The PDK used here is IHP SG13G2 with a modified .lib file: the timing, capacitance and power values were changed, while the .lef, .gds and wire RC files are unchanged. All results below are for the modified .lib, and differ from what the original PDK gives.

### src/rtl/unified_mem_arbiter.sv
// Arbitrates instruction-fetch and data requests onto one single-port memory.
// Data wins by default; a starve counter forces a fetch grant after STARVE_MAX data grants.
module unified_mem_arbiter #(
  parameter int unsigned LAT        = 2,
  parameter int unsigned STARVE_MAX = 4
) (
  input  logic        clk,
  input  logic        rst,
  input  logic        if_req,
  input  logic [31:0] if_addr,
  output logic [31:0] if_rdata,
  output logic        if_valid,
  output logic        if_stall,
  input  logic        d_req,
  input  logic        d_we,
  input  logic [31:0] d_addr,
  input  logic [31:0] d_wdata,
  output logic [31:0] d_rdata,
  output logic        d_valid,
  output logic        d_stall,
  output logic        mem_en,
  output logic        mem_we,
  output logic [31:0] mem_addr,
  output logic [31:0] mem_wdata,
  input  logic [31:0] mem_rdata
);

  localparam logic [3:0] LatLast   = 4'(LAT - 1);
  localparam logic [3:0] StarveMax = 4'(STARVE_MAX);

  typedef enum logic [1:0] {StIdle, StIssue, StWait, StResp} state_e;

  state_e      state_q, state_d;
  logic        owner_q, owner_d;  // 1 = data port owns the transaction
  logic [3:0]  starve_q, starve_d;
  logic [3:0]  wait_cnt_q, wait_cnt_d;
  logic        mem_en_q, mem_en_d;
  logic        mem_we_q, mem_we_d;
  logic [31:0] mem_addr_q, mem_addr_d;
  logic [31:0] mem_wdata_q, mem_wdata_d;
  logic [31:0] if_rdata_q, if_rdata_d;
  logic [31:0] d_rdata_q, d_rdata_d;
  logic        if_valid_q, if_valid_d;
  logic        d_valid_q, d_valid_d;
  logic        grant_fetch;

  assign grant_fetch = if_req & (~d_req | (starve_q == StarveMax));

  always_comb begin
    state_d     = state_q;
    owner_d     = owner_q;
    starve_d    = starve_q;
    wait_cnt_d  = wait_cnt_q;
    mem_en_d    = 1'b0;
    mem_we_d    = 1'b0;
    mem_addr_d  = mem_addr_q;
    mem_wdata_d = mem_wdata_q;
    if_rdata_d  = if_rdata_q;
    d_rdata_d   = d_rdata_q;
    if_valid_d  = 1'b0;
    d_valid_d   = 1'b0;

    unique case (state_q)
      StIdle: begin
        if (d_req || if_req) begin
          // Command is loaded on the grant edge so it appears on the bus during StIssue.
          mem_en_d = 1'b1;
          state_d  = StIssue;
          if (grant_fetch) begin
            owner_d    = 1'b0;
            mem_we_d   = 1'b0;
            mem_addr_d = if_addr;
            starve_d   = 4'd0;
          end else begin
            owner_d     = 1'b1;
            mem_we_d    = d_we;
            mem_addr_d  = d_addr;
            mem_wdata_d = d_wdata;
            if (!if_req) begin
              starve_d = 4'd0;
            end else if (starve_q != StarveMax) begin
              starve_d = starve_q + 4'd1;
            end
          end
        end
      end
      StIssue: begin
        wait_cnt_d = 4'd0;
        if (mem_we_q) begin
          state_d   = StResp;
          d_valid_d = owner_q;
          if_valid_d = ~owner_q;
        end else begin
          state_d = StWait;
        end
      end
      StWait: begin
        if (wait_cnt_q == LatLast) begin
          state_d = StResp;
          if (owner_q) begin
            d_rdata_d = mem_rdata;
            d_valid_d = 1'b1;
          end else begin
            if_rdata_d = mem_rdata;
            if_valid_d = 1'b1;
          end
        end else begin
          wait_cnt_d = wait_cnt_q + 4'd1;
        end
      end
      StResp: begin
        state_d = StIdle;
      end
      default: state_d = StIdle;
    endcase
  end

  always_ff @(posedge clk or negedge rst) begin
    if (!rst) begin
      state_q     <= StIdle;
      owner_q     <= 1'b0;
      starve_q    <= 4'd0;
      wait_cnt_q  <= 4'd0;
      mem_en_q    <= 1'b0;
      mem_we_q    <= 1'b0;
      mem_addr_q  <= 32'd0;
      mem_wdata_q <= 32'd0;
      if_rdata_q  <= 32'd0;
      d_rdata_q   <= 32'd0;
      if_valid_q  <= 1'b0;
      d_valid_q   <= 1'b0;
    end else begin
      state_q     <= state_d;
      owner_q     <= owner_d;
      starve_q    <= starve_d;
      wait_cnt_q  <= wait_cnt_d;
      mem_en_q    <= mem_en_d;
      mem_we_q    <= mem_we_d;
      mem_addr_q  <= mem_addr_d;
      mem_wdata_q <= mem_wdata_d;
      if_rdata_q  <= if_rdata_d;
      d_rdata_q   <= d_rdata_d;
      if_valid_q  <= if_valid_d;
      d_valid_q   <= d_valid_d;
    end
  end

  assign mem_en    = mem_en_q;
  assign mem_we    = mem_we_q;
  assign mem_addr  = mem_addr_q;
  assign mem_wdata = mem_wdata_q;
  assign if_rdata  = if_rdata_q;
  assign d_rdata   = d_rdata_q;
  assign if_valid  = if_valid_q;
  assign d_valid   = d_valid_q;
  assign if_stall  = if_req & ~if_valid_q;
  assign d_stall   = d_req & ~d_valid_q;

endmodule

### config.mk
export PLATFORM = ihp-sg13g2
export DESIGN_NAME = unified_mem_arbiter
export DESIGN_NICKNAME = d
export VERILOG_FILES = /design/src/rtl/unified_mem_arbiter.sv
export SDC_FILE = /design/constraint.sdc
export NUM_CORES = 1
export LEC_CHECK = 0
export BUFFER_PORTS_ARGS = -buffer_cell sg13g2_buf_2
export CAP_MARGIN = 20
export CORE_ASPECT_RATIO = 1.25
export CORE_MARGIN = 25
export CORE_UTILIZATION = 37
export CTS_BUF_LIST = sg13g2_buf_8
export CTS_CLUSTER_DIAMETER = 40
export DETAILED_ROUTE_END_ITERATION = 7
export LIB_FILES = /design/modified/sg13g2_stdcell_typ_1p20V_25C.lib
export PLACE_DENSITY = 0.66
export SLEW_MARGIN = 20
export SYNTH_ARGS = -nofsm -noshare
export SYNTH_HDL_FRONTEND = slang
export SYNTH_SLANG_ARGS = --single-unit
export TNS_END_PERCENT = 20
### constraint.sdc
create_clock -name clk -period 1.3 [get_ports clk]
set_input_delay 0.195 -clock clk [delete_from_list [all_inputs] [get_ports clk]]
set_output_delay 0.195 -clock clk [all_outputs]
set_load 0.03 [all_outputs]
### ihp-sg13g2_excerpts/config.mk
# Some lines of ihp-sg13g2/config.mk
# The design's config.mk overrides what is set with ?=.
export DONT_USE_CELLS += \
sg13g2_lgcp_1 \
sg13g2_sighold \
sg13g2_slgcp_1 \
sg13g2_dfrbp_2
export MIN_ROUTING_LAYER    ?= Metal2
export MAX_ROUTING_LAYER    ?= Metal5
### ihp-sg13g2_excerpts/tech.lef
# Some lines of ihp-sg13g2/lef/sg13g2_tech.lef
LAYER Metal1
  TYPE ROUTING ;
  DIRECTION HORIZONTAL ;
  PITCH 0.42 ;
  WIDTH 0.16 ;
END Metal1
LAYER Metal2
  TYPE ROUTING ;
  DIRECTION VERTICAL ;
  PITCH 0.48 ;
  WIDTH 0.20 ;
END Metal2
LAYER Metal3
  TYPE ROUTING ;
  DIRECTION HORIZONTAL ;
  PITCH 0.42 ;
  WIDTH 0.20 ;
END Metal3
LAYER Metal4
  TYPE ROUTING ;
  DIRECTION VERTICAL ;
  PITCH 0.48 ;
  WIDTH 0.20 ;
END Metal4
LAYER Metal5
  TYPE ROUTING ;
  DIRECTION HORIZONTAL ;
  PITCH 0.42 ;
  WIDTH 0.20 ;
END Metal5
# Some lines of ihp-sg13g2/lef/sg13g2_stdcell.lef
SITE CoreSite
  CLASS CORE ;
  SIZE 0.48 BY 3.78 ;
END CoreSite
### ihp-sg13g2_excerpts/setRC.tcl
# Some lines of ihp-sg13g2/setRC.tcl
# Resistance in kohm and capacitance in pF, per um of wire. Final timing uses extracted values instead.
set_layer_rc -layer Metal2 -resistance 2.53519E-03 -capacitance 1.69121E-04
set_layer_rc -layer Metal3 -resistance 1.54329E-03 -capacitance 1.82832E-04
set_layer_rc -layer Metal4 -resistance 6.31424E-04 -capacitance 1.66454E-04
set_layer_rc -layer Metal5 -resistance 6.84051E-04 -capacitance 8.57431E-05
set_wire_rc -signal -resistance 2.07259E-03 -capacitance 1.73072E-04
set_wire_rc -clock -resistance 2.48603E-03 -capacitance 1.44812E-04
### ihp-sg13g2_excerpts/modified/cells.lib
/* modified .lib (not the original values) */
/* An excerpt, not the whole library; the values are the modified ones that the flow read. Cells:
   for some kinds of gate, the type with the most total area after synthesis (run 1). Some cells of
   the worst setup path after synthesis (run 1) are included. Some of that path's arcs have their
   delay table, with only the index points near the path's slews and loads. Of an arc's conditions,
   only those that set its delay on the path are kept. Further tables are examples, with their first
   few index points only. Everything else is left out. */
/* /design/modified/sg13g2_stdcell_typ_1p20V_25C.lib (modified) */
library (sg13g2_stdcell_typ_1p20V_25C) {
  delay_model : table_lookup;
  capacitive_load_unit (1,pf);
  leakage_power_unit : "1pW";
  time_unit : "1ns";
  voltage_unit : "1V";
  nom_voltage : 1.2;
  power_lut_template (POWER_7x7ds1) {
    variable_1 : input_transition_time;
    variable_2 : total_output_net_capacitance;
  }
  lu_table_template (TIMING_DELAY_7x7ds1) {
    variable_1 : input_net_transition;
    variable_2 : total_output_net_capacitance;
  }
  power_lut_template (passive_POWER_7x1ds1) {
    variable_1 : input_transition_time;
  }
  cell (sg13g2_a22oi_1) {
    area : 10.8486;
    cell_leakage_power : 162.472;
    pin (Y) {
      direction : "output";
      function : "!((A1*A2)+(B1*B2))";
      timing () {
        related_pin : "A1";
        timing_sense : negative_unate;
        timing_type : combinational;
        cell_rise (TIMING_DELAY_7x7ds1) {
          index_1 ("0.0186, 0.0966");
          index_2 ("0.001, 0.0234");
          values ( \
            "0.0648904, 0.22266", \
            "0.0984336, 0.262627" \
          );
        }
      }
    }
    pin (A1) {
      direction : "input";
      capacitance : 0.00366226;
    }
    pin (A2) {
      direction : "input";
      capacitance : 0.00365291;
    }
    pin (B1) {
      direction : "input";
      capacitance : 0.00358469;
    }
    pin (B2) {
      direction : "input";
      capacitance : 0.00355816;
    }
  }
  cell (sg13g2_and2_1) {
    area : 9.072;
    cell_leakage_power : 116.969;
    pin (X) {
      direction : "output";
      function : "(A*B)";
      timing () {
        related_pin : "A";
        timing_sense : positive_unate;
        timing_type : combinational;
        cell_rise (TIMING_DELAY_7x7ds1) {
          index_1 ("0.0186, 0.0966, 0.174");
          index_2 ("0.001, 0.0234");
          values ( \
            "0.0981203, 0.199921", \
            "0.145761, 0.249003", \
            "0.177024, 0.281489" \
          );
        }
      }
    }
    pin (A) {
      direction : "input";
      capacitance : 0.00272054;
    }
    pin (B) {
      direction : "input";
      capacitance : 0.00271365;
    }
  }
  cell (sg13g2_buf_16) {
    area : 45.36;
    cell_leakage_power : 2285.89;
    pin (X) {
      direction : "output";
      function : "A";
    }
    pin (A) {
      direction : "input";
      capacitance : 0.0208009;
    }
  }
  cell (sg13g2_buf_8) {
    area : 23.5872;
    pin (X) {
      direction : "output";
      function : "A";
      timing () {
        related_pin : "A";
        timing_sense : positive_unate;
        timing_type : combinational;
        cell_rise (TIMING_DELAY_7x7ds1) {
          index_1 ("0.0186, 0.0966, 0.174");
          index_2 ("0.001, 0.1872");
          values ( \
            "0.0737489, 0.169899", \
            "0.123656, 0.221357", \
            "0.156124, 0.256418" \
          );
        }
      }
    }
    pin (A) {
      direction : "input";
      capacitance : 0.0104503;
    }
  }
  cell (sg13g2_dfrbpq_1) {
    area : 48.9888;
    cell_leakage_power : 801.51;
    pin (Q) {
      direction : "output";
      function : "IQ";
      timing () {
        related_pin : "CLK";
        timing_sense : non_unate;
        timing_type : rising_edge;
        cell_fall (TIMING_DELAY_7x7ds1) {
          index_1 ("0.0186, 0.0966");
          index_2 ("0.0234, 0.039");
          values ( \
            "0.24885, 0.29004", \
            "0.293755, 0.335108" \
          );
        }
      }
    }
    pin (CLK) {
      direction : "input";
      capacitance : 0.00384986;
      internal_power () {
        rise_power (passive_POWER_7x1ds1) {
          index_1 ("0.0186, 0.0966, 0.174");
          values ( \
            "0.0132562, 0.0127926, 0.0128243" \
          );
        }
      }
    }
    pin (D) {
      direction : "input";
      capacitance : 0.00197327;
    }
    pin (RESET_B) {
      direction : "input";
      capacitance : 0.00707046;
    }
    ff (IQ,IQN) {
      clear : "RESET_B'";
      clocked_on : "CLK";
      next_state : "D";
    }
  }
  cell (sg13g2_inv_1) {
    area : 5.4432;
    cell_leakage_power : 74.9738;
    pin (Y) {
      direction : "output";
      function : "!(A)";
      timing () {
        related_pin : "A";
        timing_sense : negative_unate;
        timing_type : combinational;
        cell_rise (TIMING_DELAY_7x7ds1) {
          index_1 ("0.0186, 0.0966");
          index_2 ("0.001, 0.0234, 0.039");
          values ( \
            "0.0335205, 0.138382, 0.208863", \
            "0.0649284, 0.207628, 0.280917" \
          );
        }
      }
    }
    pin (A) {
      direction : "input";
      capacitance : 0.00430117;
    }
  }
  cell (sg13g2_mux2_1) {
    area : 18.144;
    cell_leakage_power : 246.339;
    pin (X) {
      direction : "output";
      function : "(!S*A0)+(S*A1)";
      timing () {
        related_pin : "S";
        timing_sense : negative_unate;
        timing_type : combinational;
        when : "(A0 * !A1)";
        cell_fall (TIMING_DELAY_7x7ds1) {
          index_1 ("0.0186, 0.0966");
          index_2 ("0.001, 0.0234");
          values ( \
            "0.128905, 0.190356", \
            "0.159953, 0.221337" \
          );
        }
      }
      internal_power () {
        related_pin : "S";
        rise_power (POWER_7x7ds1) {
          index_1 ("0.0186, 0.0966, 0.174");
          index_2 ("0.001, 0.0234");
          values ( \
            "0.00862293, 0.0089845", \
            "0.00853616, 0.00887939", \
            "0.00850652, 0.00878249" \
          );
        }
      }
    }
    pin (A0) {
      direction : "input";
      capacitance : 0.00372594;
    }
    pin (A1) {
      direction : "input";
      capacitance : 0.00386538;
    }
    pin (S) {
      direction : "input";
      capacitance : 0.00676742;
    }
  }
  cell (sg13g2_nand2_1) {
    area : 7.2576;
    cell_leakage_power : 74.746;
    pin (Y) {
      direction : "output";
      function : "!(A*B)";
      timing () {
        related_pin : "A";
        timing_sense : negative_unate;
        timing_type : combinational;
        cell_rise (TIMING_DELAY_7x7ds1) {
          index_1 ("0.0186, 0.0966");
          index_2 ("0.001, 0.0234");
          values ( \
            "0.0224908, 0.0859917", \
            "0.0432685, 0.128218" \
          );
        }
      }
    }
    pin (A) {
      direction : "input";
      capacitance : 0.00438661;
    }
    pin (B) {
      direction : "input";
      capacitance : 0.00452674;
    }
  }
  cell (sg13g2_nor2_1) {
    area : 7.2576;
    cell_leakage_power : 144.287;
    pin (Y) {
      direction : "output";
      function : "!(A+B)";
    }
    pin (A) {
      direction : "input";
      capacitance : 0.00392248;
    }
    pin (B) {
      direction : "input";
      capacitance : 0.00376559;
    }
  }
  cell (sg13g2_nor3_2) {
    area : 16.3296;
    pin (Y) {
      direction : "output";
      function : "!(A+B+C)";
      timing () {
        related_pin : "C";
        timing_sense : negative_unate;
        timing_type : combinational;
        cell_rise (TIMING_DELAY_7x7ds1) {
          index_1 ("0.0186, 0.0966, 0.174");
          index_2 ("0.001, 0.0468");
          values ( \
            "0.0620392, 0.339725", \
            "0.0931667, 0.379004", \
            "0.11228, 0.42002" \
          );
        }
      }
    }
    pin (A) {
      direction : "input";
      capacitance : 0.00743;
    }
    pin (B) {
      direction : "input";
      capacitance : 0.00741982;
    }
    pin (C) {
      direction : "input";
      capacitance : 0.00718769;
    }
  }
  cell (sg13g2_o21ai_1) {
    area : 9.072;
    cell_leakage_power : 143.103;
    pin (Y) {
      direction : "output";
      function : "!((A1+A2)*B1)";
      timing () {
        related_pin : "A1";
        timing_sense : negative_unate;
        timing_type : combinational;
        cell_rise (TIMING_DELAY_7x7ds1) {
          index_1 ("0.0186, 0.0966, 0.174");
          index_2 ("0.001, 0.0234, 0.039");
          values ( \
            "0.111625, 0.373457, 0.552743", \
            "0.159232, 0.427573, 0.607332", \
            "0.190186, 0.473888, 0.654304" \
          );
        }
      }
      internal_power () {
        related_pin : "B1";
        rise_power (POWER_7x7ds1) {
          index_1 ("0.0186, 0.0966, 0.174");
          index_2 ("0.001, 0.0234, 0.039");
          values ( \
            "0.00207137, 0.00269951, 0.00269018", \
            "0.00188378, 0.00241082, 0.00245849", \
            "0.00206514, 0.0022339, 0.00240067" \
          );
        }
      }
    }
    pin (A1) {
      direction : "input";
      capacitance : 0.00370871;
    }
    pin (A2) {
      direction : "input";
      capacitance : 0.00367466;
    }
    pin (B1) {
      direction : "input";
      capacitance : 0.00353059;
    }
  }
  cell (sg13g2_or3_1) {
    area : 12.7008;
    pin (X) {
      direction : "output";
      function : "(A+B+C)";
      timing () {
        related_pin : "A";
        timing_sense : positive_unate;
        timing_type : combinational;
        cell_fall (TIMING_DELAY_7x7ds1) {
          index_1 ("0.0966, 0.174");
          index_2 ("0.001, 0.0234");
          values ( \
            "0.182369, 0.267982", \
            "0.203863, 0.290824" \
          );
        }
      }
    }
    pin (A) {
      direction : "input";
      capacitance : 0.00368381;
    }
    pin (B) {
      direction : "input";
      capacitance : 0.00358923;
    }
    pin (C) {
      direction : "input";
      capacitance : 0.00341237;
    }
  }
  cell (sg13g2_or4_1) {
    area : 14.5152;
    cell_leakage_power : 207.262;
    pin (X) {
      direction : "output";
      function : "(A+B+C+D)";
    }
    pin (A) {
      direction : "input";
      capacitance : 0.00367475;
    }
    pin (B) {
      direction : "input";
      capacitance : 0.00354595;
    }
    pin (C) {
      direction : "input";
      capacitance : 0.00349943;
    }
    pin (D) {
      direction : "input";
      capacitance : 0.00338285;
    }
  }
  cell (sg13g2_xor2_1) {
    area : 14.5152;
    cell_leakage_power : 280.922;
    pin (X) {
      direction : "output";
      function : "(A^B)";
      timing () {
        related_pin : "A";
        timing_sense : non_unate;
        timing_type : combinational;
        cell_rise (TIMING_DELAY_7x7ds1) {
          index_1 ("0.0186, 0.0966, 0.174");
          index_2 ("0.001, 0.0234");
          values ( \
            "0.0516791, 0.167787", \
            "0.0768588, 0.196915", \
            "0.092268, 0.221434" \
          );
        }
      }
    }
    pin (A) {
      direction : "input";
      capacitance : 0.00844555;
    }
    pin (B) {
      direction : "input";
      capacitance : 0.00754935;
    }
  }
}
# results with the modified .lib
* Word-level counts from Yosys, hierarchy flattened *
Index checks and enable logic that the tools add are counted.

cells by class
  add/subtract/negate cells = 2
  eq/ne operators = 10
  multiplexer cells = 24
  bitwise logic cells = 9
  reductions and logical operators = 10

operator list
  cell                                                              number
  32-bit 2-to-1 mux                                                 1
  4-bit 2-to-1 mux                                                  4
  1-bit 2-to-1 mux                                                  13
  3-bit AND reduction                                               4
  4-bit by 1-bit adder with 4-bit output (second input constant)    2
  2-bit one-hot mux with 4 select lines                             1
  4-bit one-hot mux with 2 select lines                             1
  2-bit != test (second input constant)                             3
  2-bit AND reduction                                               3
  1-bit NOT                                                         5
  2-bit == test (second input constant)                             2
  4-bit by 1-bit == test with 1-bit output (second input constant)  1
  4-bit by 3-bit == test with 1-bit output (second input constant)  1
  2-bit 2-to-1 mux                                                  2
  4-bit by 3-bit != test with 1-bit output (second input constant)  1
  1-bit one-hot mux with 2 select lines                             2
  1-bit bitwise AND                                                 3
  3-bit by 1-bit != test with 1-bit output (second input constant)  1
  2-bit by 1-bit == test with 1-bit output (second input constant)  1
  2-bit logical NOT                                                 1
  2-bit nonzero test                                                1
  1-bit logical OR                                                  1
  1-bit bitwise OR                                                  1

word-level totals
  bits in registers = 143
  input bits = 133
  output and inout bits = 134
  word-level logic and storage cells = 67

* Depth between registers and ports, before layout *
Gate-level depths: netlist (run 1).

  depth in word-level cells = 6
  mapped depth = 8
  mapped depth without buffers = 5

* Least setup slack after synthesis (run 1) *
No wires, ideal clock.

  kind = register to register
  from = register wait_cnt_q[1]
  to = register if_rdata_q[10], in the netlist if_rdata[10]
  arrival time = 1,271 ps
  setup slack = -117 ps
  cell stages (with the launch flop) = 7
  path buffers = 2
  cells stage by stage = dfrbpq_1 > or3_1 > nor3_2 > nor2b_2 > buf_8 > buf_16 > mux2_1

on the way
  longest elaborated chain between the ends = 2

RTL lines
  item                                      RTL line  source
  start: declaration                        36        logic [3:0] wait_cnt_q, wait_cnt_d;
  start signal: assignment                  136       wait_cnt_q <= wait_cnt_d;
  4-bit by 1-bit == test with 1-bit output  98        if (wait_cnt_q == LatLast) begin
  3-bit AND reduction (no line)             --
  end signal: assignment                    141       if_rdata_q <= if_rdata_d;
  end: declaration                          41        logic [31:0] if_rdata_q, if_rdata_d;

No other way between the ends.
A chain may end at the register's enable or synchronous reset.

* Worst setup path in the final report (run 1) *
  from = register wait_cnt_q[3]
  to = register if_rdata_q[18], in the netlist if_rdata[18]

Same word-level chain as after synthesis.

* The excerpt's cells in the synthesized netlist (run 1) *
instances and area
  cell type         number  total area (um^2)
  dfrbpq_1          143     7,005.4
  mux2_1            94      1,705.5
  o21ai_1           39      353.8
  a22oi_1           32      347.2
  and2_1            34      308.4
  buf_16            6       272.2
  buf_8             9       212.3
  inv_1             37      201.4
  nand2_1           10      72.6
  nor2_1            10      72.6
  nor3_2            1       16.3
  or4_1             1       14.5
  xor2_1            1       14.5
  or3_1             1       12.7
  other types (19)  89      896.3
  total             507     11,505.7

* Cell delays on the worst setup path before layout (run 1) *
No wires, ideal clock.

launch
  kind = register to register
  clock arrival at the launching flip-flop = 0.0000 ns

arc by arc
  cell type  timing arc  transitions   input transition (ns)  fanout  load capacitance (pF)  arc delay (ns)
  dfrbpq_1   CLK to Q    rise to fall  0.0000                 6       0.0243                 0.2406
  or3_1      A to X      fall to fall  0.0969                 2       0.0104                 0.2186
  nor3_2     C to Y      fall to rise  0.0647                 4       0.0134                 0.1568
  nor2b_2    B_N to Y    rise to rise  0.1665                 1       0.0106                 0.2252
  buf_8      A to X      rise to rise  0.0962                 5       0.0771                 0.1633
  buf_16     A to X      rise to rise  0.0709                 10      0.0683                 0.1250
  mux2_1     S to X      rise to fall  0.0435                 1       0.0020                 0.1415

end of the path
  arrival time = 1.2709 ns
  data required time = 1.1543 ns
  setup slack = -0.1166 ns

# results with the modified .lib
==> flow_metrics.py, run 1 <==
metrics = {
    "critical_path": {
        "crit_required_ns": 1.61,
        "slowest_delay_ns": 0.27,
        "worst_setup_path_start_kind": "flop",
        "path_buf_inv": 2,
        "endpoint_kind": "flop",
        "critPathSlowestCell": "nor2b_2",
        "critPathKind": "flop to flop",
        "cp_top_family": "simple AND/OR/NAND/NOR gates",
        "arrival_ns": 1.79,
        "path_max_fanout": 8,
        "worstPathCellList": "or3_1, nor3_2, nor2b_2, buf_8, buf_16, mux2_1",
    },
    "outcome": {
        "violations": "max-fanout violations, negative setup slack",
        "outcome": "finished, violations left",
    },
    "sta": {
        "tightestPinTransition_ns": 0.342,
        "fmax_ghz": 0.676,
        "drv_slew": 0,
        "setup_slack_ns": -0.180,
        "clock_skew_ns": 0.0185,
        "holdWs_ns": 0.0221,
        "fin_crit_sh_pct": 114,
        "setup_viol": 96,
        "rsz0062_at_grt": "true",
        "fin_crit_ns": 1.48,
        "hold_viol_final": 0,
        "drv_fanout": 1,
        "maxSlewHeadroom_pct": 86.4,
    },
    "global_route": {
        "grtUsageTotal_pct": 7.62,
        "grt_max_degree": 17,
        "grt_pass1_vias": 5821,
        "grt_pass1_wl_um": 43300,
        "antenna_found_initial": 0,
        "overflow": 0,
    },
    "placed_design": {
        "placed_cells": 857,
        "portBuffers": 266,
        "pre_cts_ws_ns": -0.210,
        "hpwl_um": 22900,
        "place.gp.congestion": 0.619,
    },
    "detailed_routing": {
        "drcViolationCount": 0,
        "drtIter0Drc": 247,
        "wl_um": 29700,
        "drtAntennaViolNets": 0,
        "firstDrtPassIters": 4,
        "wire_per_inst_um": 29.5,
        "vias": 5237,
        "vias_per_cell": 5.21,
    },
    "clock_network": {
        "clk_latency_ns": 0.46,
        "clockBufferDepth": 3,
        "cts_buffers": 49,
        "clk_pin_slew_ns": 0.04,
        "cts_tree": "done",
        "htreeDepth": 5,
        "clockRootBuffer": "buf_8",
        "clock-sinks": 143,
    },
    "synth": {
        "synthTopCellsByArea": "dfrbpq_1, mux2_1, o21ai_1, a22oi_1, a21oi_1",
        "syn_inst": 507,
        "syn_nets": 640,
        "syn-cell-area_mm2": 0.0115,
        "yosys_warnings": 1,
        "yosys.area.top_type": "dfrbpq_1",
        "synth_seq_cells": 143,
        "synth_cell_type_count": 33,
        "synth_top_area_share_pct": 60.9,
        "ys_seq_area_share_pct": 60.9,
        "avgSynthCellArea_um2": 22.7,
    },
    "floorplan": {
        "ios": 267,
        "nWellTaps": 0,
        "fp.dieH_um": 247,
        "core_area_mm2": 0.0303,
        "start_util_pct": 38.0,
        "rows": 51,
        "die_w_um": 208,
        "die_area_mm2": 0.0513,
    },
    "power": {
        "p_leak_nw": 1570,
        "swShare_pct": 29.7,
        "fin_total_pwr_w": 0.0229,
        "vdd_ir_drop_max_mv": 12.2,
        "p_sw_w": 0.00678,
        "pwr_density_cell_mw_per_mm2": 1300,
        "pwr-share-clk_pct": 17.9,
        "combPwrFrac_pct": 32.0,
        "p_seq_share_pct": 50.1,
        "p_int_w": 0.0161,
    },
    "worst_hold_path": {
        "hold_class": "primary input to flop",
    },
    "final_layout": {
        "final_net_count": 1125,
        "drive_gt1_share_pct": 41.1,
        "area_growth_pct": 52.5,
        "final_cell_count_no_fill": 1005,
        "antenna_cells": 0,
    },
    "job": {
        "cap_violations": 0,
    },
}
-- Yosys cell counts --
| cell | number |
|---|---|
| buf_1 | 5 |
| o21ai_1 | 39 |
| nand2_2 | 1 |
| or2_1 | 1 |
| mux2_2 | 2 |
| buf_2 | 13 |
| inv_1 | 37 |
| or3_1 | 1 |
| or4_1 | 1 |
| a221oi_1 | 1 |
| nor3_1 | 3 |
| dfrbpq_1 | 143 |
| buf_8 | 9 |
| a21oi_1 | 36 |
| buf_4 | 4 |
| a21o_1 | 5 |
| nand4_1 | 2 |
| and2_2 | 1 |
| a21oi_2 | 2 |
| mux2_1 | 94 |
| nor4_1 | 1 |
| nor2_2 | 2 |
| and2_1 | 34 |
| nand3_1 | 3 |
| nor2_1 | 10 |
| nor3_2 | 1 |
| a22oi_1 | 32 |
| nand2b_1 | 2 |
| xor2_1 | 1 |
| nor2b_1 | 3 |
| buf_16 | 6 |
| nand2_1 | 10 |
| nor2b_2 | 2 |
-- power by group through the flow --
stage               combinational (W)  clock [W]  sequential, W
floorplan                     0.00270          0         0.0132
global placement              0.00693          0         0.0115
detailed placement            0.00700          0         0.0115
CTS                           0.00723    0.00413         0.0115
global route                  0.00785    0.00436         0.0116
finish                        0.00733    0.00408         0.0115
-- registers in the layout (all words and copies together) (netlist names), 2 cells and up --
register / flops
wait_cnt_q: 4
mem_wdata: 32
starve_q: 4
state_q: 2
d_rdata: 32
if_rdata: 32
mem_addr: 32
-- metrics by stage --
stage	utilization [%]	cell area, um^2	TNS [ns]
CTS	57.4	17400	-10.29
finish	58.0	17500	-8.66
global route	58.0	17500	-18.97
floorplan	-	11500	-7.58
global placement	48.8	14800	-10.40
detailed placement	48.8	14800	-14.25
-- repair_timing --
| action | 4_1_cts | 5_1_grt |
|---|---|---|
| hold buffers | 75 | 0 |
| resized for setup | 6 | 29 |
| pin swaps | 2 | 8 |
| setup endpoints to repair | 128 | 141 |
| endpoints found under the hold margin | 107 | 0 |
| setup buffers | 7 | 6 |
-- layout by cell type (no fill, tap or decap), drive strengths merged --
cell type      n
inv           52
buf          445
dfrbpq       143
and2          35
xor2           1
o21ai         39
or3            1
mux2          96
nand2b         2
nor3           4
a22oi         32
a21o           5
nor4           1
dlygate4sd3   75
a21oi         38
nand4          2
nand3          3
nand2         11
or4            1
or2            1
nor2          12
a221oi         1
nor2b          5
-- kinds of logic (layout without fill, tap and decap cells) --
family          Yosys count  after routing  synth area share, %
xor+xnor                  1              1                0.126
buf+inv                  74            572                 7.81
mux                      96             96                 15.2
flops                   143            143                 60.9
simple gates             78             78                 6.15
compound gates          115            115                 9.86
-- layout make-up --
| type | instances | area [um^2] |
|---|---|---|
| clock buffer | 49 | 1160 |
| clock inverter | 15 | 81.6 |
| fill | 1527 | 12700 |
| inverter | 37 | 207 |
| multi-input combinational | 290 | 3630 |
| sequential | 143 | 7010 |
| timing repair buffer | 471 | 5450 |
-- worst register-to-register path, stage delays in order (launching register included) --
cell	delay (ns)
dfrbpq_2	0.22
or3_1	0.20
nor3_2	0.18
nor2b_2	0.27
buf_8	0.19
buf_16	0.13
mux2_1	0.15
-- routing by layer --
metal   vias up  wire, um  global-route usage, %
Metal3       69     13800                   12.5
Metal5        -         0                      0
Metal4        0       422                  0.144
Metal1     2848         -                      -
Metal2     2320     15400                   18.4
-- worst paths after layout --
kind | startpoint | endpoint | slack (ns) | cells after the start
worst max-delay path | wait_cnt_q[3]$_DFFE_PN0P_ | if_rdata[18]$_DFFE_PN0P_ | -0.18 | 6
worst min-delay path | d_addr[7] | mem_addr[7]$_DFFE_PN0P_ | 0.02 | 3
worst max register to register | wait_cnt_q[3]$_DFFE_PN0P_ | if_rdata[18]$_DFFE_PN0P_ | -0.18 | 6
worst min register to register | if_rdata[22]$_DFFE_PN0P_ | if_rdata[22]$_DFFE_PN0P_ | 0.36 | 1
max in group asynchronous | rst | mem_wdata[9]$_DFFE_PN0P_ | 0.59 | 3
min in group asynchronous | rst | d_rdata[26]$_DFFE_PN0P_ | 0.17 | 2
No activity file was read; power rests on OpenSTA's default activity.
==> run 2, diff against run 1 <==
--- a/config.mk
+++ b/config.mk
@@ -14,6 +14,7 @@
 export CTS_CLUSTER_DIAMETER = 40
 export DETAILED_ROUTE_END_ITERATION = 7
 export LIB_FILES = /design/modified/sg13g2_stdcell_typ_1p20V_25C.lib
+export MAX_ROUTING_LAYER = Metal4
 export PLACE_DENSITY = 0.66
 export SLEW_MARGIN = 20
 export SYNTH_ARGS = -nofsm -noshare
# results with the modified .lib
==> run 2 against run 1 <==
  * The flow still finishes with violations (max-fanout violations, negative setup slack)
  * Wire length hardly changed
  * Die area is the same
  * Design area unchanged
  * Critical path depth did not move
  * Clock power hardly changed
  * Clock skew hardly changed
  * First-iteration DRC count increased by 4.5%
  * Flip-flop and latch count stayed put
  * Maximum frequency up 0.22%
  * Largest power group unchanged
  * Highest routed layer unchanged
==> flow_metrics.py, run 2 (synthesized netlist as in run 1, its figures left out) <==
metrics = {
    "outcome": {
        "outcome": "finished, violations left",
        "violations": "max-fanout violations, negative setup slack",
    },
    "floorplan": {
        "start_util_pct": 38.0,
        "die_area_mm2": 0.0513,
        "fp.dieH_um": 247,
        "core_area_mm2": 0.0303,
        "ios": 267,
        "rows": 51,
        "die_w_um": 208,
        "nWellTaps": 0,
    },
    "sta": {
        "drv_slew": 0,
        "fin_crit_sh_pct": 114,
        "fmax_ghz": 0.677,
        "rsz0062_at_grt": "true",
        "setup_slack_ns": -0.177,
        "hold_viol_final": 0,
        "tightestPinTransition_ns": 0.342,
        "fin_crit_ns": 1.48,
        "clock_skew_ns": 0.0188,
        "drv_fanout": 1,
        "maxSlewHeadroom_pct": 86.4,
        "setup_viol": 95,
    },
    "placed_design": {
        "place.gp.congestion": 0.757,
        "hpwl_um": 22900,
        "portBuffers": 266,
    },
    "detailed_routing": {
        "vias": 5236,
        "vias_per_cell": 5.21,
        "wl_um": 29600,
        "wire_per_inst_um": 29.5,
        "drcViolationCount": 0,
        "routed-wl-metal3_um": 13800,
        "firstDrtPassIters": 5,
        "maxUsedRoutingLayer": "Metal4",
        "drtAntennaViolNets": 0,
        "wl_metal4_um": 524,
        "drtIter0Drc": 258,
        "drt-metal2-wl_um": 15400,
    },
    "critical_path": {
        "reg2reg_from": "wait_cnt_q[3]$_DFFE_PN0P_",
        "slowest_delay_ns": 0.27,
        "reg2reg_slack_ns": -0.18,
        "critPathKind": "flop to flop",
        "critPathSlowestCell": "nor2b_2",
        "endpoint_kind": "flop",
        "crit_required_ns": 1.61,
        "arrival_ns": 1.79,
        "reg2regPathDepth": 6,
        "worstPathCellList": "or3_1, nor3_2, nor2b_2, buf_8, buf_16, mux2_1",
        "regToRegEndpoint": "if_rdata[18]$_DFFE_PN0P_",
        "worst_setup_path_start_kind": "flop",
        "path_max_fanout": 8,
    },
    "final_layout": {
        "final_common_cell": "buf_2",
        "antenna_cells": 0,
        "area_growth_pct": 52.5,
        "final_net_count": 1125,
        "drive_gt1_share_pct": 41.1,
        "final_core_util_pct": 58.0,
        "final_cell_mix": "buf_2, dfrbpq_1, mux2_1, buf_8, dlygate4sd3_1",
    },
    "power": {
        "pwr_density_cell_mw_per_mm2": 1300,
        "fin_total_pwr_w": 0.0229,
        "p_leak_nw": 1570,
        "vdd_ir_drop_max_mv": 12.2,
    },
    "clock_network": {
        "clk_latency_ns": 0.46,
        "clockRootBuffer": "buf_8",
        "cts_buffers": 49,
        "clock-sinks": 143,
        "clockBufferDepth": 3,
        "clk_pin_slew_ns": 0.04,
        "htreeDepth": 5,
        "cts_tree": "done",
    },
    "global_route": {
        "overflow": 0,
        "antenna_found_initial": 0,
        "grtUsageTotal_pct": 10.5,
        "grt_pass1_wl_um": 43400,
        "grt_max_degree": 17,
        "grt_pass1_vias": 5835,
    },
    "worst_hold_path": {
        "min_path_cells": 3,
        "whs_endpoint": "mem_addr[11]$_DFFE_PN0P_",
        "hold_class": "primary input to flop",
        "hp-start": "d_addr[11]",
    },
    "job": {
        "cap_violations": 0,
    },
}
run 2: cell counts in the layout (fill, tap and decap cells not counted):
Identical to the previous run, type by type.
run 2: final cells by class:
type | instances | area [um^2]
multi-input combinational | 290 | 3630
fill | 1527 | 12700
clock inverter | 15 | 81.6
timing repair buffer | 471 | 5450
sequential | 143 | 7010
clock buffer | 49 | 1160
inverter | 37 | 207
run 2: worst max-delay path by stage:
| stage | endpoint | slack [ns] | depth (start not counted) | start |
|---|---|---|---|---|
| final | if_rdata[18]$_DFFE_PN0P_ | -0.18 | 6 | wait_cnt_q[3]$_DFFE_PN0P_ |
| after CTS | if_rdata[0]$_DFFE_PN0P_ | -0.16 | 6 | state_q[1]$_DFFE_PN0P_ |
| after detailed placement | d_rdata[23]$_DFFE_PN0P_ | -0.21 | 5 | wait_cnt_q[3]$_DFFE_PN0P_ |
| after global routing | if_rdata[0]$_DFFE_PN0P_ | -0.29 | 6 | wait_cnt_q[3]$_DFFE_PN0P_ |
| after floorplan | if_rdata[10]$_DFFE_PN0P_ | -0.11 | 6 | wait_cnt_q[2]$_DFFE_PN0P_ |
| after global placement | d_rdata[23]$_DFFE_PN0P_ | -0.18 | 5 | wait_cnt_q[3]$_DFFE_PN0P_ |
run 2: worst max-delay path: cells and delay by family, from the launching register on:
family	cells	cell delay, ns
buffers and inverters	2	0.31
muxes	1	0.15
DFF	1	0.22
and+or+nand+nor	3	0.65
run 2: power breakdown:
group	internal, W	switching (W)
Clock	0.00236	0.00172
Sequential	0.0106	0.000842
Combinational	0.00311	0.00422
Total	0.0161	0.00678
run 2: stage by stage:
step                hold WS, ns  cell area [um^2]  TNS, ns  std cells  setup WS, ns
finish                   0.0221             17500    -8.91       1005        -0.177
global route            0.00659             17500   -19.06       1005        -0.293
CTS                    0.000186             17400   -10.29       1003        -0.160
detailed placement        0.350             14800   -14.25        857        -0.210
global placement          0.349             14800   -10.40        857        -0.181
floorplan                 0.310             11500    -7.58        507        -0.108
run 2: timing repair:
item	CTS	global route
setup buffers	7	6
hold buffers	75	0
pin swaps	2	9
endpoints found under the hold margin	107	0
endpoints found under the setup margin	128	142
gates resized for setup	6	29
run 2: per-layer routing:
metal / vias up / GRT usage (%)
Metal5: - / -
Metal4: 0 / 0.144
Metal3: 74 / 12.5
Metal2: 2310 / 18.4
Metal1: 2852 / -
==> run 3, diff against run 2 <==
--- a/config.mk
+++ b/config.mk
@@ -15,7 +15,7 @@
 export DETAILED_ROUTE_END_ITERATION = 7
 export LIB_FILES = /design/modified/sg13g2_stdcell_typ_1p20V_25C.lib
 export MAX_ROUTING_LAYER = Metal4
-export PLACE_DENSITY = 0.66
+export PLACE_DENSITY = 0.7
 export SLEW_MARGIN = 20
 export SYNTH_ARGS = -nofsm -noshare
 export SYNTH_HDL_FRONTEND = slang
==> constraint.sdc (replaced) <==
create_clock -name clk -period 1.2 [get_ports clk]
set_input_delay 0.18 -clock clk [delete_from_list [all_inputs] [get_ports clk]]
set_output_delay 0.18 -clock clk [all_outputs]
set_load 0.03 [all_outputs]
# results with the modified .lib
==> run 3 against run 2 <==
  * The flow still finishes with violations (max-fanout violations, negative setup slack)
  * Combinational power increased by 11%
  * Maximum frequency is 3.6% higher
  * Wire length up 1.9%
  * Non-clock buffer count is 10 higher
  * Die area unchanged
  * Power up 9.2%
  * Flip-flop and latch count unchanged
  * Clock skew decreased by 0.012 ns
  * Largest cell class unchanged
  * Highest routed layer unchanged
==> flow_metrics.py, run 3 (synthesized netlist as in run 1, its figures left out) <==
metrics = {
    "outcome": {
        "outcome": "finished, violations left",
        "violations": "max-fanout violations, negative setup slack",
    },
    "critical_path": {
        "worstPathCellList": "or3_1, nor3_2, nor2b_2, buf_8, buf_16, mux2_1",
        "endpoint_kind": "flop",
        "slowest_delay_ns": 0.27,
        "critPathKind": "flop to flop",
        "path_buf_inv": 2,
        "critPathSlowestCell": "nor2b_2",
        "worst_setup_path_start_kind": "flop",
        "arrival_ns": 1.73,
        "cp_top_family": "simple AND/OR/NAND/NOR gates",
        "path_depth": 6,
        "crit_required_ns": 1.51,
        "path_max_fanout": 8,
        "reg2regPathDepth": 6,
    },
    "detailed_routing": {
        "wl_um": 30200,
        "wl_metal4_um": 586,
        "wire_per_inst_um": 29.8,
        "routed-wl-metal3_um": 14400,
        "vias": 5330,
        "firstDrtPassIters": 4,
        "drt-metal2-wl_um": 15200,
        "vias_per_cell": 5.25,
        "drcViolationCount": 0,
        "drtAntennaViolNets": 0,
        "drtIter0Drc": 225,
    },
    "placed_design": {
        "hpwl_um": 22900,
        "portBuffers": 266,
        "placed_cells": 859,
        "placed_area_mm2": 0.0148,
        "place.gp.congestion": 0.775,
    },
    "clock_network": {
        "clockBufferDepth": 3,
        "clk_pin_slew_ns": 0.04,
        "clk_latency_ns": 0.45,
        "cts_buffers": 49,
        "clock-sinks": 143,
        "htreeDepth": 5,
        "cts_tree": "done",
        "clockRootBuffer": "buf_8",
    },
    "floorplan": {
        "nWellTaps": 0,
        "die_w_um": 208,
        "core_area_mm2": 0.0303,
        "die_area_mm2": 0.0513,
        "start_util_pct": 38.0,
        "ios": 267,
        "fp.dieH_um": 247,
        "rows": 51,
    },
    "final_layout": {
        "final_cell_mix": "buf_2, dfrbpq_1, mux2_1, dlygate4sd3_1, buf_8",
        "area_growth_pct": 55.0,
        "final_core_util_pct": 58.9,
        "nFillCells": 1458,
        "stdcell_area_mm2": 0.0178,
        "drive_gt1_share_pct": 41.0,
        "final_cell_count_no_fill": 1015,
        "final_common_cell": "buf_2",
        "final_net_count": 1135,
        "antenna_cells": 0,
    },
    "worst_hold_path": {
        "min_path_cells": 3,
        "hold_class": "primary input to flop",
    },
    "power": {
        "p_leak_nw": 1570,
        "fin_total_pwr_w": 0.0250,
        "p_seq_share_pct": 49.7,
        "pwr_density_cell_mw_per_mm2": 1400,
        "swShare_pct": 29.7,
        "vdd_ir_drop_max_mv": 42.6,
        "p_sw_w": 0.00743,
        "p_int_w": 0.0176,
        "combPwrFrac_pct": 32.7,
        "pwr-share-clk_pct": 17.6,
    },
    "sta": {
        "drv_fanout": 1,
        "drv_slew": 0,
        "fin_crit_ns": 1.43,
        "tightestPinTransition_ns": 0.383,
        "hold_viol_final": 0,
        "clock_skew_ns": 0.00682,
        "setup_viol": 126,
        "rsz0062_at_grt": "true",
        "fin_crit_sh_pct": 119,
        "maxSlewHeadroom_pct": 84.7,
        "fmax_ghz": 0.701,
        "setup_slack_ns": -0.226,
    },
    "global_route": {
        "grt_pass1_wl_um": 43700,
        "grtUsageTotal_pct": 10.5,
        "overflow": 0,
        "grt_pass1_vias": 5829,
        "antenna_found_initial": 0,
        "grt_max_degree": 17,
    },
    "job": {
        "cap_violations": 0,
    },
}
run 3: layout make-up:
class | count | area [um^2] | area share (%)
sequential | 143 | 7020 | 39.4
clock buffer | 49 | 1160 | 6.48
timing repair buffer | 481 | 5720 | 32.1
multi-input combinational | 290 | 3650 | 20.5
clock inverter | 15 | 81.6 | 0.458
inverter | 37 | 205 | 1.15
run 3: repair_timing:
item	in CTS	in global routing
resized for setup	33	12
hold buffers	84	1
pin swaps	8	4
setup buffers	4	4
hold endpoints to repair	116	1
endpoints found under the setup margin	140	142
run 3: final timing paths:
kind                                            from                       end  slack [ns]
max                        wait_cnt_q[3]$_DFFE_PN0P_   if_rdata[8]$_DFFE_PN0P_       -0.23
min                                       d_addr[10]  mem_addr[10]$_DFFE_PN0P_        0.02
max reg2reg                wait_cnt_q[3]$_DFFE_PN0P_   if_rdata[8]$_DFFE_PN0P_       -0.23
min reg2reg                 if_rdata[10]$_DFFE_PN0P_  if_rdata[10]$_DFFE_PN0P_        0.36
max in group asynchronous                        rst    d_rdata[5]$_DFFE_PN0P_        0.54
min in group asynchronous                        rst  mem_addr[17]$_DFFE_PN0P_        0.17
run 3: power by group through the flow:
stage | clock (W) | sequential (W) | combinational, W
final | 0.00439 | 0.0124 | 0.00817
after global placement | 0 | 0.0124 | 0.00763
after global routing | 0.00472 | 0.0126 | 0.00867
after floorplan | 0 | 0.0143 | 0.00293
after CTS | 0.00447 | 0.0124 | 0.00815
after detailed placement | 0 | 0.0125 | 0.00774
run 3: routing by layer:
metal | global-route usage, % | vias to the layer above | share of wire (%)
Metal5 | - | - | 0
Metal4 | 0.246 | 0 | 1.9
Metal3 | 12.9 | 84 | 48
Metal2 | 17.8 | 2369 | 50
Metal1 | - | 2877 | -
run 3: per-stage QoR:
stage          TNS [ns]  hold slack [ns]  setup WS, ns
2_1_floorplan    -18.10            0.295        -0.208
3_3_place_gp     -24.03            0.349        -0.265
3_5_place_dp     -29.08            0.350        -0.551
4_1_cts          -21.07         0.000528        -0.274
5_1_grt          -27.60         0.000146        -0.317
6_report         -17.55           0.0238        -0.226
run 3: tightest hold or removal path: stages:
cell and delay, ns:
buf_2 0.08, o21ai_1 0.07, a22oi_1 0.09
